File: config.mk
export PLATFORM = asap7
export DESIGN_NAME = ibexc_tsmap_arb
export DESIGN_NICKNAME = d
export VERILOG_FILES = /design/src/rtl/ibexc_tsmap_arb.sv
export SDC_FILE = /design/constraint.sdc
export NUM_CORES = 1
export LEC_CHECK = 0
export BUFFER_PORTS_ARGS = -buffer_cell BUFx2_ASAP7_75t_R
export CORE_MARGIN = 0.75
export CORE_UTILIZATION = 52
export CORNER = TC
export DETAILED_ROUTE_END_ITERATION = 7
export HOLD_SLACK_MARGIN = 6.0
export PLACE_DENSITY = 0.84
export SYNTH_ARGS = -nofsm -noshare
export SYNTH_HDL_FRONTEND = slang
export SYNTH_SLANG_ARGS = --single-unit
File: constraint.sdc
# times in ps, capacitances in fF
create_clock -name clk_i -period 570 [get_ports clk_i]
set_input_delay 142.5 -clock clk_i [delete_from_list [all_inputs] [get_ports clk_i]]
set_output_delay 142.5 -clock clk_i [all_outputs]
set_load 10 [all_outputs]
File: src/rtl/ibexc_tsmap_arb.sv
// Arbiter/sequencer for the temporal-safety bitmap SRAM: core reads first,
// then a round-robin between the bus port and the background clear engine.
module ibexc_tsmap_arb #(
    parameter int unsigned TSMapSize   = 1024,
    parameter int unsigned AddrW       = 16,
    parameter int unsigned StarveLimit = 255
) (
    input  logic             clk_i,
    input  logic             rst_ni,
    input  logic             core_cs_i,
    input  logic [AddrW-1:0] core_addr_i,
    output logic [31:0]      core_rdata_o,
    input  logic             bus_req_i,
    input  logic             bus_we_i,
    input  logic [3:0]       bus_be_i,
    input  logic [AddrW-1:0] bus_addr_i,
    input  logic [31:0]      bus_wdata_i,
    output logic             bus_gnt_o,
    output logic             bus_rvalid_o,
    output logic [31:0]      bus_rdata_o,
    output logic             bus_err_o,
    input  logic             clr_start_i,
    input  logic [AddrW-1:0] clr_base_i,
    input  logic [AddrW-1:0] clr_count_i,
    output logic             clr_busy_o,
    output logic             clr_done_o,
    output logic             clr_err_o,
    output logic             mem_req_o,
    output logic             mem_we_o,
    output logic [3:0]       mem_be_o,
    output logic [AddrW-1:0] mem_addr_o,
    output logic [31:0]      mem_wdata_o,
    input  logic [31:0]      mem_rdata_i,
    output logic             starve_o
);

    typedef enum logic [1:0] {
        ClrIdle,
        ClrRun,
        ClrDone
    } clr_state_e;

    localparam logic [AddrW:0]   MapEnd    = (AddrW+1)'(TSMapSize);
    localparam logic [AddrW-1:0] AddrOne   = AddrW'(1);
    localparam logic [15:0]      StarveMax = 16'(StarveLimit);

    clr_state_e       state_q, state_d;
    logic [AddrW-1:0] cur_q, cur_d;
    logic [AddrW-1:0] rem_q, rem_d;
    logic             clr_err_q, clr_err_d;
    logic             rr_bus_q, rr_bus_d;
    logic             rv_q, rerr_q, rrd_q;
    logic [15:0]      starve_q, starve_d;

    logic             clr_pend, clr_gnt, bus_oob, start_bad, any_pend;
    logic [AddrW:0]   clr_end;

    assign clr_pend  = (state_q == ClrRun);
    assign bus_oob   = ({1'b0, bus_addr_i} >= MapEnd);
    assign bus_gnt_o = bus_req_i & ~core_cs_i & (rr_bus_q | ~clr_pend);
    assign clr_gnt   = clr_pend & ~core_cs_i & ~bus_gnt_o;
    assign any_pend  = bus_req_i | clr_pend;

    assign clr_end   = {1'b0, clr_base_i} + {1'b0, clr_count_i};
    assign start_bad = (clr_count_i == '0) || (clr_end > MapEnd);

    always_comb begin
        state_d   = state_q;
        cur_d     = cur_q;
        rem_d     = rem_q;
        clr_err_d = 1'b0;
        unique case (state_q)
            ClrIdle: begin
                if (clr_start_i) begin
                    if (start_bad) begin
                        clr_err_d = 1'b1;
                    end else begin
                        cur_d   = clr_base_i;
                        rem_d   = clr_count_i;
                        state_d = ClrRun;
                    end
                end
            end
            ClrRun: begin
                if (clr_gnt) begin
                    cur_d = cur_q + AddrOne;
                    rem_d = rem_q - AddrOne;
                    if (rem_q == AddrOne) state_d = ClrDone;
                end
            end
            ClrDone: state_d = ClrIdle;
            default: state_d = ClrIdle;
        endcase
    end

    // Pointer hands the next contested slot to whoever did not just win.
    always_comb begin
        rr_bus_d = rr_bus_q;
        if (bus_gnt_o)    rr_bus_d = 1'b0;
        else if (clr_gnt) rr_bus_d = 1'b1;
    end

    always_comb begin
        starve_d = starve_q;
        if (bus_gnt_o || clr_gnt || !any_pend) begin
            starve_d = '0;
        end else if (core_cs_i && (starve_q != StarveMax)) begin
            starve_d = starve_q + 16'd1;
        end
    end

    always_comb begin
        mem_req_o   = 1'b0;
        mem_we_o    = 1'b0;
        mem_be_o    = 4'b0000;
        mem_addr_o  = '0;
        mem_wdata_o = '0;
        if (core_cs_i) begin
            mem_req_o  = 1'b1;
            mem_addr_o = core_addr_i;
        end else if (bus_gnt_o && !bus_oob) begin
            mem_req_o   = 1'b1;
            mem_we_o    = bus_we_i;
            mem_be_o    = bus_we_i ? bus_be_i : 4'b1111;
            mem_addr_o  = bus_addr_i;
            mem_wdata_o = bus_we_i ? bus_wdata_i : 32'h0;
        end else if (clr_gnt) begin
            mem_req_o  = 1'b1;
            mem_we_o   = 1'b1;
            mem_be_o   = 4'b1111;
            mem_addr_o = cur_q;
        end
    end

    always_ff @(posedge clk_i or negedge rst_ni) begin
        if (!rst_ni) begin
            state_q   <= ClrIdle;
            cur_q     <= '0;
            rem_q     <= '0;
            clr_err_q <= 1'b0;
            rr_bus_q  <= 1'b1;
            rv_q      <= 1'b0;
            rerr_q    <= 1'b0;
            rrd_q     <= 1'b0;
            starve_q  <= '0;
        end else begin
            state_q   <= state_d;
            cur_q     <= cur_d;
            rem_q     <= rem_d;
            clr_err_q <= clr_err_d;
            rr_bus_q  <= rr_bus_d;
            rv_q      <= bus_gnt_o;
            rerr_q    <= bus_gnt_o & bus_oob;
            rrd_q     <= bus_gnt_o & ~bus_we_i & ~bus_oob;
            starve_q  <= starve_d;
        end
    end

    assign core_rdata_o = mem_rdata_i;
    assign bus_rvalid_o = rv_q;
    assign bus_err_o    = rerr_q;
    assign bus_rdata_o  = rrd_q ? mem_rdata_i : 32'h0;
    assign clr_busy_o   = (state_q != ClrIdle);
    assign clr_done_o   = (state_q == ClrDone);
    assign clr_err_o    = clr_err_q;
    assign starve_o     = (starve_q == StarveMax);

endmodule

File: asap7_excerpts/config.mk
# Some lines of asap7/config.mk
# The design's config.mk overrides what is set with ?=.
export DONT_USE_CELLS          = *x1p*_ASAP7* *xp*_ASAP7*
export DONT_USE_CELLS          += SDF* ICG*
export PLACE_DENSITY ?= 0.60
export MIN_ROUTING_LAYER       ?= M2
export MIN_CLK_ROUTING_LAYER   ?= M4
export MAX_ROUTING_LAYER       ?= M7
File: asap7_excerpts/tech.lef
# Some lines of asap7/lef/asap7_tech_1x_201209.lef
LAYER M2
  TYPE ROUTING ;
  DIRECTION HORIZONTAL ;
  WIDTH 0.018 ;
  PITCH 0.045 0.036 ;
END M2
LAYER M3
  TYPE ROUTING ;
  DIRECTION VERTICAL ;
  PITCH 0.036 ;
  WIDTH 0.018 ;
END M3
LAYER M4
  TYPE ROUTING ;
  DIRECTION HORIZONTAL ;
  PITCH 0.048 ;
  WIDTH 0.024 ;
END M4
LAYER M5
  TYPE ROUTING ;
  DIRECTION VERTICAL ;
  PITCH 0.048 ;
  WIDTH 0.024 ;
END M5
LAYER M6
  TYPE ROUTING ;
  DIRECTION HORIZONTAL ;
  PITCH 0.064 ;
  WIDTH 0.032 ;
END M6
LAYER M7
  TYPE ROUTING ;
  DIRECTION VERTICAL ;
  PITCH 0.064 ;
  WIDTH 0.032 ;
  TYPE ROUTING ;
  DIRECTION VERTICAL ;
END M7
# Some lines of asap7/lef/asap7sc7p5t_28_R_1x_220121a.lef
SITE asap7sc7p5t
  CLASS CORE ;
  SIZE 0.054 BY 0.270 ;
END asap7sc7p5t
File: asap7_excerpts/setRC.tcl
# Some lines of asap7/setRC.tcl
# kohm/um and fF/um, for estimates until the routed wires are extracted.
set_layer_rc -layer M2 -resistance 4.62311E-02 -capacitance 1.84542E-01
set_layer_rc -layer M3 -resistance 3.63251E-02 -capacitance 1.53955E-01
set_layer_rc -layer M4 -resistance 2.03083E-02 -capacitance 1.89434E-01
set_layer_rc -layer M5 -resistance 1.93005E-02 -capacitance 1.71593E-01
set_layer_rc -layer M6 -resistance 1.18619E-02 -capacitance 1.76146E-01
set_layer_rc -layer M7 -resistance 1.25311E-02 -capacitance 1.47030E-01
set_wire_rc -signal -resistance 3.23151E-02 -capacitance 1.73323E-01
set_wire_rc -clock -resistance 5.13971E-02 -capacitance 1.44549E-01
File: asap7_excerpts/cells.lib
/* An excerpt, not the whole library; the values are those that the flow read. Cells: for some kinds
   of gate, the type with the most instances after synthesis of run 1. Some cells of the worst setup
   path after synthesis of run 1 are included. Delay tables are given for some arcs of that path,
   cut to the rows and columns near its slews and loads. Where several tables fit an arc's edges,
   the slowest sets its delay; tables that set no delay on this path are left out. Units and nominal
   conditions, the same in each file, are given once. Other cells, attributes and tables are
   omitted. */
/* asap7/lib/NLDM/asap7sc7p5t_AO_RVT_TT_nldm_211120.lib.gz */
library (asap7sc7p5t_AO_RVT_TT_nldm_211120) {
  delay_model : table_lookup;
  capacitive_load_unit (1,ff);
  leakage_power_unit : "1pW";
  time_unit : "1ps";
  voltage_unit : "1V";
  input_threshold_pct_fall : 50;
  input_threshold_pct_rise : 50;
  nom_temperature : 25;
  nom_voltage : 0.7;
  output_threshold_pct_fall : 50;
  output_threshold_pct_rise : 50;
  slew_lower_threshold_pct_fall : 10;
  slew_lower_threshold_pct_rise : 10;
  slew_upper_threshold_pct_fall : 90;
  slew_upper_threshold_pct_rise : 90;
  operating_conditions (PVT_0P7V_25C) {
    process : 1;
    temperature : 25;
    voltage : 0.7;
  }
  lu_table_template (delay_template_7x7_x1) {
    variable_1 : input_net_transition;
    variable_2 : total_output_net_capacitance;
  }
  cell (AO21x1_ASAP7_75t_R) {
    area : 0.08748;
    pin (Y) {
      direction : output;
      function : "(A1 * A2) + (B)";
      max_capacitance : 46.08;
      timing () {
        related_pin : "B";
        timing_sense : positive_unate;
        timing_type : combinational;
        when : "(!A1 * A2)";
        cell_fall (delay_template_7x7_x1) {
          index_1 ("10, 20");
          index_2 ("1.44, 2.88");
          values ( \
            "25.1099, 30.3734", \
            "27.6486, 32.9208" \
          );
        }
      }
    }
    pin (A1) {
      direction : input;
      capacitance : 0.556025;
    }
    pin (A2) {
      direction : input;
      capacitance : 0.57002;
    }
    pin (B) {
      direction : input;
      capacitance : 0.570737;
    }
  }
}
/* asap7/lib/NLDM/asap7sc7p5t_INVBUF_RVT_TT_nldm_220122.lib.gz */
library (asap7sc7p5t_INVBUF_RVT_TT_nldm_211120) {
  lu_table_template (delay_template_7x7_x1) {
    variable_1 : input_net_transition;
    variable_2 : total_output_net_capacitance;
  }
  cell (BUFx2_ASAP7_75t_R) {
    area : 0.0729;
    leakage_power () {
      value : 136.426;
    }
    pin (Y) {
      direction : output;
      function : "A";
      max_capacitance : 92.16;
      timing () {
        related_pin : "A";
        timing_sense : positive_unate;
        timing_type : combinational;
        cell_fall (delay_template_7x7_x1) {
          index_1 ("5, 10, 20");
          index_2 ("5.76, 11.52");
          values ( \
            "26.7805, 36.4587", \
            "28.4881, 38.1668", \
            "32.0155, 41.7962" \
          );
        }
      }
    }
    pin (A) {
      direction : input;
      capacitance : 0.534279;
    }
  }
  cell (INVx1_ASAP7_75t_R) {
    area : 0.04374;
    leakage_power () {
      value : 51.1588;
    }
    pin (Y) {
      direction : output;
      function : "!A";
      max_capacitance : 46.08;
      timing () {
        related_pin : "A";
        timing_sense : negative_unate;
        timing_type : combinational;
        cell_rise (delay_template_7x7_x1) {
          index_1 ("20, 40, 80");
          index_2 ("0.72, 1.44");
          values ( \
            "11.5932, 15.2686", \
            "15.6899, 20.6986", \
            "21.0838, 28.1233" \
          );
        }
      }
    }
    pin (A) {
      direction : input;
      capacitance : 0.619928;
    }
  }
}
/* asap7/lib/NLDM/asap7sc7p5t_SEQ_RVT_TT_nldm_220123.lib */
library (asap7sc7p5t_SEQ_RVT_TT_nldm_220123) {
  cell (DFFASRHQNx1_ASAP7_75t_R) {
    area : 0.37908;
    leakage_power () {
      value : 288.555;
    }
    pin (QN) {
      direction : output;
      function : "IQN";
      max_capacitance : 46.08;
    }
    pin (CLK) {
      direction : input;
      capacitance : 0.462899;
    }
    pin (D) {
      direction : input;
      capacitance : 0.561679;
    }
    pin (RESETN) {
      direction : input;
      capacitance : 0.73979;
    }
    pin (SETN) {
      direction : input;
      capacitance : 1.07945;
    }
    ff (IQN,IQNN) {
      clear : "!SETN";
      clocked_on : "CLK";
      next_state : "!D";
      preset : "!RESETN";
    }
  }
}
/* asap7/lib/NLDM/asap7sc7p5t_SIMPLE_RVT_TT_nldm_211120.lib.gz */
library (asap7sc7p5t_SIMPLE_RVT_TT_nldm_211120) {
  lu_table_template (delay_template_7x7_x1) {
    variable_1 : input_net_transition;
    variable_2 : total_output_net_capacitance;
  }
  cell (AND3x1_ASAP7_75t_R) {
    area : 0.08748;
    leakage_power () {
      value : 100.76;
    }
    pin (Y) {
      direction : output;
      function : "(A * B * C)";
      max_capacitance : 46.08;
      timing () {
        related_pin : "C";
        timing_sense : positive_unate;
        timing_type : combinational;
        cell_rise (delay_template_7x7_x1) {
          index_1 ("10, 20, 40");
          index_2 ("5.76, 11.52, 23.04");
          values ( \
            "46.3021, 69.1707, 114.61", \
            "48.0218, 70.8849, 116.319", \
            "51.1692, 74.0579, 119.489" \
          );
        }
      }
    }
    pin (A) {
      direction : input;
      capacitance : 0.589755;
    }
    pin (B) {
      direction : input;
      capacitance : 0.553015;
    }
    pin (C) {
      direction : input;
      capacitance : 0.55229;
    }
  }
  cell (NAND2x1_ASAP7_75t_R) {
    area : 0.08748;
    pin (Y) {
      direction : output;
      function : "(!A) + (!B)";
      max_capacitance : 46.08;
      timing () {
        related_pin : "B";
        timing_sense : negative_unate;
        timing_type : combinational;
        cell_fall (delay_template_7x7_x1) {
          index_1 ("10, 20, 40");
          index_2 ("0.72, 1.44");
          values ( \
            "8.14373, 10.2745", \
            "10.2158, 13.1088", \
            "12.9037, 16.8992" \
          );
        }
      }
    }
    pin (A) {
      direction : input;
      capacitance : 0.990183;
    }
    pin (B) {
      direction : input;
      capacitance : 0.990331;
    }
  }
  cell (NOR2x1_ASAP7_75t_R) {
    area : 0.08748;
    pin (Y) {
      direction : output;
      function : "(!A * !B)";
      max_capacitance : 46.08;
      timing () {
        related_pin : "A";
        timing_sense : negative_unate;
        timing_type : combinational;
        cell_rise (delay_template_7x7_x1) {
          index_1 ("10, 20");
          index_2 ("1.44, 2.88, 5.76");
          values ( \
            "13.9278, 19.6124, 30.8605", \
            "16.6966, 22.4117, 33.688" \
          );
        }
      }
    }
    pin (A) {
      direction : input;
      capacitance : 1.00136;
    }
    pin (B) {
      direction : input;
      capacitance : 1.01718;
    }
  }
}
# After elaboration in Yosys (flattened, before gate mapping)
# Index checks and enable logic that the tools add are counted.
[word_totals]
ff_bits = 55
output_inout_bits = 125
[classes]
n_addsub = 4
order_cmp = 2
eq_ne = 9
muxes = 36
bitwise_logic = 14
n_reduce_logical = 15
[ops]
columns = ["cell", "count"]
rows = [
  ["two-way mux 16 bit", 11],
  ["two-way mux 32 bit", 4],
  ["case mux 16 bit (2 select lines)", 2],
  ["adder 16 x 1 -> 16 bit (second input constant)", 2],
  ["adder 16 x 16 -> 17 bit", 1],
  ["> comparator 17 x 11 -> 1 bit (second input constant)", 1],
  ["== test 16 x 1 -> 1 bit (second input constant)", 1],
  ["== test 16 x 8 -> 1 bit (second input constant)", 1],
  ["greater-or-equal comparator 16 x 11 -> 1 bit (second input constant)", 1],
  ["zero test 16 bit", 1],
  ["two-way mux 4 bit", 4],
  ["inequality test 16 x 8 -> 1 bit (second input constant)", 1],
  ["subtractor 16 x 1 -> 16 bit (second input constant)", 1],
  ["two-way mux 1 bit", 10],
  ["two-way mux 2 bit", 4],
  ["AND reduction 4 bit", 2],
  ["nonzero test 2 bit", 4],
  ["bitwise AND 1 bit", 7],
  ["NOT 1 bit", 5],
  ["inequality test 2 x 1 -> 1 bit (second input constant)", 2],
  ["inequality test 2 bit (second input constant)", 2],
  ["case mux 2 bit (2 select lines)", 1],
  ["logical OR 1 bit", 3],
  ["== test 2 x 1 -> 1 bit (second input constant)", 1],
  ["5 further kinds", 8],
]

# Depth between registers and ports, before layout
# Gate-level depths: netlist of run 1.
[logic_depth]
word_depth = 9
depth_mapped = 12

# Worst setup path after synthesis of run 1
# OpenSTA, ideal clock, no wires.
[synth_timing]
path_type = "input-to-output"
start = "input core_cs_i"
end = "output mem_wdata_o[10]"
t_arrival_ps = 368.9
t_required_ps = 427.5
path_slack_ps = 58.6
stages = 8
path_buffers = 3
path_cell_list = "BUFx2 INVx1 NAND2x1 AO21x1 NOR2x1 BUFx2 BUFx2 AND3x1"
[synth_between]
elab_chain_len = 6
[synth_rtl]
columns = ["element", "line_no", "text"]
rows = [
  ["start: declaration", "10", "input logic core_cs_i,"],
  ["NOT 1 bit", "60", "assign bus_gnt_o = bus_req_i & ~core_cs_i & (rr_bus_q | ~clr_pend);"],
  ["bitwise AND 1 bit (2 in series)", "60", ""],
  ["logical AND 1 bit", "121", "end else if (bus_gnt_o && !bus_oob) begin"],
  ["two-way mux 32 bit", "121", ""],
  ["two-way mux 32 bit *", "118", "if (core_cs_i) begin"],
  ["end: declaration", "32", "output logic [31:0] mem_wdata_o,"],
]
# Every way passes the cells marked *; elsewhere a longest branch is shown, timed or not.

# Final worst setup path of run 1
[layout_timing]
start = "register state_q[0]"
end = "output mem_addr_o[6]"
[layout_between]
elab_chain_len = 9
elab_cells_between_ends = 11
[layout_rtl]
columns = ["element", "line_no", "text"]
rows = [
  ["start: declaration", "47", "clr_state_e state_q, state_d;"],
  ["start signal: assignment", "137", "state_q <= ClrIdle;"],
  ["start signal: assignment", "147", "state_q <= state_d;"],
  ["== test 2 x 1 -> 1 bit *", "58", "assign clr_pend = (state_q == ClrRun);"],
  ["NOT 1 bit", "60", ""],
  ["OR 1 bit", "60", ""],
  ["bitwise AND 1 bit", "60", ""],
  ["NOT 1 bit", "61", "assign clr_gnt = clr_pend & ~core_cs_i & ~bus_gnt_o;"],
  ["bitwise AND 1 bit", "61", ""],
  ["two-way mux 16 bit", "127", "end else if (clr_gnt) begin"],
  ["two-way mux 16 bit *", "121", ""],
  ["two-way mux 16 bit *", "118", ""],
  ["end: declaration", "31", "output logic [AddrW-1:0] mem_addr_o,"],
]
# Marked as above.

# Cells and area after synthesis of run 1, for the excerpt's cell types
[synth_cell_usage]
columns = ["cell", "count", "total_area_um2"]
rows = [
  ["AND3x1", 74, 6.474],
  ["BUFx2", 68, 4.957],
  ["INVx1", 56, 2.449],
  ["DFFASRHQNx1", 55, 20.849],
  ["AO21x1", 41, 3.587],
  ["NAND2x1", 31, 2.712],
  ["NOR2x1", 15, 1.312],
  ["types not in the excerpt (36)", 370, 43.376],
  ["total", 710, 85.716],
]

# Cell delays on the worst setup path before layout of run 1
# OpenSTA, ideal clock, no wires.
[synth_path_start]
path_type = "input-to-output"
port_arrival_ps = 142.5
[synth_arcs]
columns = ["cell", "arc", "edges", "input_transition_ps", "output_load_fF", "arc_delay_ps"]
rows = [
  ["BUFx2", "A to Y", "fall to fall", 0.0, 6.01, 25.5],
  ["INVx1", "A to Y", "fall to rise", 24.4, 1.39, 16.2],
  ["NAND2x1", "B to Y", "rise to fall", 18.7, 0.57, 9.4],
  ["AO21x1", "B to Y", "fall to fall", 10.4, 2.19, 27.9],
  ["NOR2x1", "A to Y", "fall to rise", 19.5, 1.60, 17.2],
  ["BUFx2", "A to Y", "rise to rise", 21.0, 5.37, 31.0],
  ["BUFx2", "A to Y", "rise to rise", 27.3, 5.52, 33.1],
  ["AND3x1", "C to Y", "rise to rise", 28.1, 10.00, 66.1],
]
[synth_path_end]
t_arrival_ps = 368.9
t_required_ps = 427.5
path_slack_ps = 58.6

==> results of run 1 <==
-- power by group through the flow --
stage / logic (mW) / clock network, mW / registers, mW
global route: 0.208 / 0.0676 / 0.126
detailed placement: 0.199 / 0 / 0.127
floorplan: 0.159 / 0 / 0.124
finish: 0.201 / 0.0646 / 0.125
global placement: 0.198 / 0 / 0.127
CTS: 0.199 / 0.0641 / 0.124
-- synthesized netlist by cell type, drive strengths merged --
cell type	instances	share of area, %
AO211	2	0.54
AND5	5	0.88
AO31	6	1.6
AND2	74	7.6
DFFASRHQN	55	24
AOI221	3	0.71
AOI21	11	1.5
OA21	17	2.0
NAND3	3	0.56
BUF	80	7.5
XNOR2	10	1.9
XOR2	18	3.4
NOR2	15	1.5
OR3	49	5.0
OA22	2	0.34
OR5	4	0.54
AND3	74	7.6
NOR3	4	0.75
AO221	7	1.2
OR4	12	1.4
TIEHI	1	0.051
OR2	16	1.6
MAJ	9	1.4
AOI22	9	1.5
AND4	19	2.3
OA211	7	0.95
INV	56	2.9
AOI211	4	0.82
NAND2	31	3.2
OAI22	3	0.51
AO32	27	3.7
AO222	10	2.0
OAI21	13	1.8
OA31	3	0.77
AO21	41	4.2
AO22	10	1.5
-- stage by stage --
stage / hold WS, ps / power [mW] / cells / utilization [%]
6_report: 69.4 / 0.390 / 1070 / 65.8
5_1_grt: 71.9 / 0.401 / 1070 / 65.8
4_1_cts: 68.7 / 0.388 / 1070 / 65.8
3_5_place_dp: 69.4 / 0.326 / 1062 / 65.0
3_3_place_gp: 69.3 / 0.325 / 1062 / 65.0
2_1_floorplan: 65.5 / 0.282 / 764 / -
-- path summary, 6_finish.rpt --
| check | startpoint | to | slack, ps |
|---|---|---|---|
| setup / recovery | state_q[0] | mem_addr_o[6] | 50 |
| hold / removal | rem_q[10] | rem_q[10] | 69 |
| setup reg to reg | starve_q[2] | starve_q[15] | 139 |
| hold reg to reg | rem_q[10] | rem_q[10] | 69 |
| max in group asynchronous | rst_ni | rem_q[11] | 370 |
| min in group asynchronous | rst_ni | starve_q[11] | 99 |
-- logic make-up (layout without fill, tap and decap cells) --
family / Yosys count / after routing
DFF: 55 / 55
xor gates and xnor gates: 28 / 28
other: 1 / 55
buffers and inverters: 136 / 348
AOI/OAI and AO/OA: 175 / 175
adders and majority gates: 9 / 9
and+or+nand+nor: 306 / 306
-- layer usage --
| metal | up-vias | GRT usage, % | share of wire, % | routed length [um] |
|---|---|---|---|---|
| M1 | 3015 | - | - | - |
| M2 | 4357 | 33.5 | 32 | 832 |
| M3 | 801 | 30.9 | 48 | 1270 |
| M4 | 124 | 5.73 | 16 | 429 |
| M5 | 0 | 3.81 | 4.0 | 105 |
| M6 | 0 | 0 | 0 | 0 |
| M7 | - | 0 | 0 | 0 |
-- flip-flops by register name, summed over array words and instances, names as in the netlist --
signal        count
state_q           2
rem_q            16
starve_q         16
cur_q            16
rr_bus_q          1
rrd_q             1
clr_err_o         1
bus_err_o         1
bus_rvalid_o      1
-- cell type report --
class / count / share of cell area, %
clock buffers: 5 / 0.477
clock inverters: 3 / 0.696
inverters: 56 / 2.29
multi-input cells: 518 / 52.4
flip-flops and latches: 55 / 19.5
well taps: 94 / 2.56
tie cells: 55 / 2.25
repair buffers: 284 / 19.8
==> load_flow_metrics.sql, run 1 <==
INSERT INTO impl_metrics (metric_group, metric, value, unit) VALUES
('status', 'run_status', 'complete, no violations', ''),
('detailed_routing', 'routed-via-count', '8297', ''),
('floorplanning', 'placementRows', '47', ''),
('detailed_routing', 'vias_per_cell', '7.75', ''),
('clocking', 'clock-sinks', '55', ''),
('clocking', 'htreeDepth', '2', ''),
('floorplanning', 'die_height', '14.3', 'um'),
('clocking', 'worst_setup_hold_path_clk_slew', '35', 'ps'),
('logic_synthesis', 'ys_seq_area_share', '24.3', '%'),
('logic_synthesis', 'synth-seq-cells', '55', ''),
('clocking', 'cts_setup_buffers', '0', ''),
('critical_path', 'cp_slowest_cell', 'DFFASRHQNx1_ASAP7_75t_R', ''),
('power', 'max-vdd-ir-drop', '1770', 'uV'),
('logic_synthesis', 'synth.cell_area', '85.7', 'um^2'),
('floorplanning', 'floorplan.io_pins', '263', ''),
('global_route', 'grt_max_degree', '49', ''),
('critical_path', 'worstSetupStartpointType', 'flip-flop', ''),
('timing', 'final-max-slew-violation-count', '0', ''),
('global_route', 'grt_first_pass_wirelength', '4.00', 'mm'),
('layout', 'mostFrequentLayoutCells', '262 x BUFx2_ASAP7_75t_R, 74 x AND3x1_ASAP7_75t_R, 73 x AND2x2_ASAP7_75t_R', ''),
('logic_synthesis', 'synthAdderAreaFrac', '1.38', '%'),
('clocking', 'tritoncts', 'done', ''),
('timing', 'maxClockFrequency', '1.92', 'GHz'),
('global_route', 'gr-total-overflow', '0', ''),
('layout', 'final_common_cell', 'BUFx2_ASAP7_75t_R', ''),
('layout', 'syn_to_final_growth', '24.7', '%'),
('layout', 'design.final.nets', '1113', ''),
('logic_synthesis', 'post_synth_inst_count', '710', ''),
('clocking', 'clkLatencyLatePin', '64', 'ps'),
('critical_path', 'critical_path_required', '428', 'ps'),
('critical_path', 'critical_path_arrival', '377', 'ps'),
('floorplanning', 'core_area', '162', 'um^2'),
('layout', 'footprint_of_the_multi_input_gates', '56.0', 'um^2'),
('clocking', 'cts_buffer_depth', '2', ''),
('placement', 'pre_cts_ws', '31.2', 'ps'),
('logic_synthesis', 'post_synth_num_cell_types', '43', ''),
('logic_synthesis', 'complex_gate_fraction_of_the_synthesized_area', '25.7', '%'),
('critical_path', 'worstPathBufferInverterCount', '3', ''),
('critical_path', 'timing.critical_path.cells', 'INVx1 -> AND2x2 -> AO21x1 -> NOR2x1 -> BUFx6f -> AO222x2 -> BUFx2', ''),
('power', 'sequentialPowerShare', '32.0', '%'),
('placement', 'dpl_cell_area', '106', 'um^2'),
('timing', 'fin_crit_sh', '91.2', '%'),
('placement', 'half_perimeter_wire_length_of_the_detailed_placement_result', '2.17', 'mm'),
('detailed_routing', 'first_iter_violations', '306', ''),
('layout', 'layout.cell_area.non_filler', '107', 'um^2'),
('floorplanning', 'initial_utilization', '52.8', '%'),
('layout', 'regArea', '20.8', 'um^2'),
('timing', 'hold_viol_final', '0', ''),
('timing', 'setup_total_negative_slack', '0', 'ps'),
('timing', 'rsz0062_at_grt', 'false', ''),
('floorplanning', 'die-area', '206', 'um^2'),
('power', 'intPower', '0.210', 'mW'),
('critical_path', 'cp.depth', '7', ''),
('timing', 'min_period', '520', 'ps'),
('critical_path', 'critical-path-max-stage-delay', '72', 'ps'),
('logic_synthesis', 'yosysWarningCount', '1', ''),
('detailed_routing', 'post_drt_wl_per_cell', '2.46', 'um'),
('floorplanning', 'die-width', '14.3', 'um'),
('detailed_routing', 'drc_errors_left', '0', ''),
('timing', 'max_slew.worst_pin.slew', '199', 'ps'),
('layout', 'drive_gt1_share', '47.5', '%'),
('clocking', 'hold_buffers', '0', ''),
('logic_synthesis', 'post_synth_and_or_nand_nor_area_fraction', '32.9', '%'),
('clocking', 'root_buffer', 'BUFx4_ASAP7_75t_R', ''),
('timing', 'timing.clock.skew', '5.93', 'ps'),
('hold_path', 'min_delay_path_class', 'flip-flop to flip-flop', ''),
('power', 'sw_frac_of_total', '46.2', '%'),
('logic_synthesis', 'main_combinational_cell_family_by_area_after_synthesis', 'simple AND/OR/NAND/NOR gates', ''),
('critical_path', 'timing.setup.critical_path_class', 'flip-flop to output pin', ''),
('detailed_routing', 'routed_wl', '2.63', 'mm'),
('hold_path', 'min_delay_path_depth', '1', '');
(Power assumes the default switching activity.)
==> inputs of run 2 (changes only) <==
ABC_AREA = 1   (was not set)
CORE_UTILIZATION = 54   (was 52)
==> load_flow_metrics.sql, run 2 <==
INSERT INTO impl_metrics (metric_group, metric, value, unit) VALUES
('timing', 'maxClockFrequency', '1.83', 'GHz'),
('clocking', 'hold_buffers', '0', ''),
('logic_synthesis', 'synth_top_area_share', '20.4', '%'),
('layout', 'mostFrequentLayoutCells', '263 x BUFx2_ASAP7_75t_R, 133 x INVx1_ASAP7_75t_R, 104 x NOR2x1_ASAP7_75t_R', ''),
('hold_path', 'hold_path_startpoint', 'starve_q[6]', ''),
('placement', 'gpl.final_weighted_congestion', '0.609', ''),
('floorplanning', 'core_area', '185', 'um^2'),
('detailed_routing', 'antenna_left', '0', ''),
('timing', 'fin_crit_sh', '96.0', '%'),
('placement', 'dpl_cell_area', '121', 'um^2'),
('critical_path', 'worst_r2r_endpoint', 'rem_q[1]', ''),
('timing', 'hold_viol_final', '0', ''),
('clocking', 'number_of_gates_given_a_new_drive_strength_after_cts', '0', ''),
('logic_synthesis', 'post_synth_inst_count', '865', ''),
('critical_path', 'timing.setup.critical_path_class', 'flip-flop to output pin', ''),
('logic_synthesis', 'yosys-top-cells-area', 'DFFASRHQNx1_ASAP7_75t_R 20%, NOR2x1_ASAP7_75t_R 8.9%, OAI21x1_ASAP7_75t_R 7.1%', ''),
('logic_synthesis', 'syn_avg_cell_area', '0.118', 'um^2'),
('clocking', 'cts_buffer_depth', '2', ''),
('global_route', 'grt_max_degree', '39', ''),
('detailed_routing', 'first_iter_violations', '178', ''),
('placement', 'half_perimeter_wire_length_of_the_detailed_placement_result', '2.06', 'mm'),
('detailed_routing', 'drc_errors_left', '0', ''),
('detailed_routing', 'vias_per_cell', '6.69', ''),
('critical_path', 'timing.critical_path.fanout_max', '32', ''),
('global_route', 'first_global_vias', '7536', ''),
('logic_synthesis', 'ys_top_cells_by_count', '134 x INVx1_ASAP7_75t_R, 104 x NOR2x1_ASAP7_75t_R, 62 x OAI21x1_ASAP7_75t_R', ''),
('logic_synthesis', 'yosysWarningCount', '1', ''),
('critical_path', 'r2r_cells', '12', ''),
('global_route', 'grt_first_pass_wirelength', '3.77', 'mm'),
('critical_path', 'worstSetupStartpointType', 'flip-flop', ''),
('clocking', 'clkLatencyLatePin', '62', 'ps'),
('critical_path', 'r2r_start', 'state_q[1]', ''),
('layout', 'largest_registers', 'cur_q: 16 flops, rem_q: 16 flops, starve_q: 16 flops', ''),
('critical_path', 'critical-path-max-stage-delay', '80', 'ps'),
('clocking', 'cts_setup_buffers', '0', ''),
('floorplanning', 'die-width', '15.3', 'um'),
('clocking', 'htreeDepth', '2', ''),
('layout', 'layout.cell_area.non_filler', '122', 'um^2'),
('clocking', 'tritoncts', 'done', ''),
('clocking', 'clock-sinks', '55', ''),
('critical_path', 'timing.critical_path.cells', 'INVx1 -> NOR2x1 -> INVx2 -> OA211x2 -> AND3x1 -> BUFx3 -> AND2x2 -> BUFx2', ''),
('critical_path', 'timing.reg2reg.setup_slack', '123', 'ps'),
('floorplanning', 'floorplan.io_pins', '263', ''),
('timing', 'slew_headroom', '57.0', '%'),
('clocking', 'cts_inserted_buffers', '5', ''),
('layout', 'antenna-diode-count', '0', ''),
('status', 'run_status', 'complete, no violations', ''),
('floorplanning', 'initial_utilization', '55.2', '%'),
('critical_path', 'critical_path.startpoint', 'state_q[1]', ''),
('global_route', 'grt_overall_usage', '12.8', '%'),
('power', 'overall_power_consumption', '0.776', 'mW'),
('layout', 'drive_gt1_share', '41.9', '%'),
('detailed_routing', 'routed_wl', '2.45', 'mm'),
('detailed_routing', 'post_drt_wl_per_cell', '1.99', 'um'),
('critical_path', 'critical_path_required', '428', 'ps'),
('logic_synthesis', 'ys_seq_area_share', '20.4', '%'),
('power', 'max-vdd-ir-drop', '3650', 'uV'),
('logic_synthesis', 'synth-seq-cells', '55', ''),
('logic_synthesis', 'most_frequently_used_cell_type_in_the_post_synthesis_netlist', 'INVx1_ASAP7_75t_R', ''),
('clocking', 'worst_setup_hold_path_clk_slew', '29', 'ps'),
('floorplanning', 'die_height', '15.3', 'um'),
('logic_synthesis', 'synth.cell_area', '102', 'um^2'),
('timing', 'max_slew.worst_pin.slew', '138', 'ps'),
('timing', 'rsz0062_at_grt', 'false', ''),
('critical_path', 'critical_path.endpoint_type', 'output pin', ''),
('floorplanning', 'die-area', '233', 'um^2'),
('detailed_routing', 'routed-via-count', '8219', ''),
('placement', 'placed_cells', '1221', ''),
('power', 'p_leak', '92.6', 'nW'),
('layout', 'stdcell_count', '1229', ''),
('job', 'timing.max_cap.violations', '0', ''),
('layout', 'syn_to_final_growth', '19.5', '%'),
('logic_synthesis', 'asyncSetResetFlopFracSynth', '100', '%'),
('floorplanning', 'placementRows', '50', ''),
('power', 'power.density', '6360', 'mW/mm^2'),
('timing', 'setup-violations-final', '0', ''),
('timing', 'setup_total_negative_slack', '0', 'ps'),
('clocking', 'root_buffer', 'BUFx4_ASAP7_75t_R', ''),
('hold_path', 'min_delay_path_depth', '1', ''),
('global_route', 'gr-total-overflow', '0', ''),
('logic_synthesis', 'post_synth_num_cell_types', '38', ''),
('timing', 'final-max-slew-violation-count', '0', ''),
('critical_path', 'critical_path_arrival', '405', 'ps'),
('hold_path', 'hold_end', 'starve_q[6]', ''),
('placement', 'place.port_buffers', '262', ''),
('timing', 'min_period', '547', 'ps'),
('hold_path', 'min_delay_path_class', 'flip-flop to flip-flop', ''),
('critical_path', 'cp_slowest_cell', 'DFFASRHQNx1_ASAP7_75t_R', ''),
('detailed_routing', 'drt_pre_antenna_iters', '4', ''),
('logic_synthesis', 'post-synth-top-area-cell', 'DFFASRHQNx1_ASAP7_75t_R', ''),
('timing', 'timing.clock.skew', '4.51', 'ps'),
('logic_synthesis', 'synth_ff_type', 'DFFASRHQNx1_ASAP7_75t_R', ''),
('layout', 'final_common_cell', 'BUFx2_ASAP7_75t_R', ''),
('layout', 'design.final.nets', '1266', '');
-- run 2: layout make-up --
class | instances | area [um^2]
multi-input combinational | 596 | 68.3
tap | 100 | 2.92
clock inverter | 1 | 0.0875
timing repair buffer | 274 | 20.4
tie | 55 | 2.41
inverter | 141 | 6.28
sequential | 55 | 20.8
clock buffer | 7 | 0.787
fill | 1013 | 63.1
-- run 2: kinds of logic (layout without fill, tap and decap cells) --
kind of cell / Yosys count / in the layout / share of synthesized area, %
and+or+nand+nor: 356 / 356 / 38.8
xor gates and xnor gates: 44 / 44 / 6.95
DFF: 55 / 55 / 20.4
AOI/OAI and AO/OA: 196 / 196 / 21.1
buffers and inverters: 213 / 423 / 12.7
other: 1 / 55 / 0.0428
-- run 2: worst max-delay path by stage --
stage                      end  cells past startpoint  slack (ps)
6_report        mem_wdata_o[2]                      8          23
5_1_grt        mem_wdata_o[11]                      8          11
4_1_cts        mem_wdata_o[21]                      8          26
3_5_place_dp    mem_wdata_o[2]                      7          47
3_3_place_gp   mem_wdata_o[20]                      7          50
2_1_floorplan    mem_addr_o[3]                      6          72
-- run 2: report_power, final --
group / internal (mW) / total [mW] / leakage [nW] / switching (mW)
combinational: 0.186 / 0.538 / 82.8 / 0.352
sequential: 0.140 / 0.175 / 8.67 / 0.0354
clock: 0.0259 / 0.0632 / 1.07 / 0.0373
total: 0.351 / 0.776 / 92.6 / 0.425
-- run 2: metal layers --
layer | routed length, um | track usage, % | up-vias
M6 | 0 | 0 | 0
M4 | 367 | 4.33 | 131
M2 | 794 | 28.0 | 4276
M7 | 0 | 0 | -
M1 | - | - | 3178
M3 | 1180 | 26.2 | 630
M5 | 102 | 3.56 | 4
-- run 2: stage by stage --
step	hold WS (ps)	setup WS, ps	util (%)
2_1_floorplan	60.9	72.3	-
3_3_place_gp	63.3	50.3	65.5
3_5_place_dp	65.6	46.8	65.5
4_1_cts	65.4	26.2	65.9
5_1_grt	67.7	10.7	65.9
6_report	65.6	22.6	65.9
-- run 2: worst max-delay path, delay by kind of cell, from the launching register on --
family	cells	cell delay (ps)
AOI/OAI and AO/OA	1	48
DFF	1	80
buffers and inverters	4	121
and+or+nand+nor	3	83
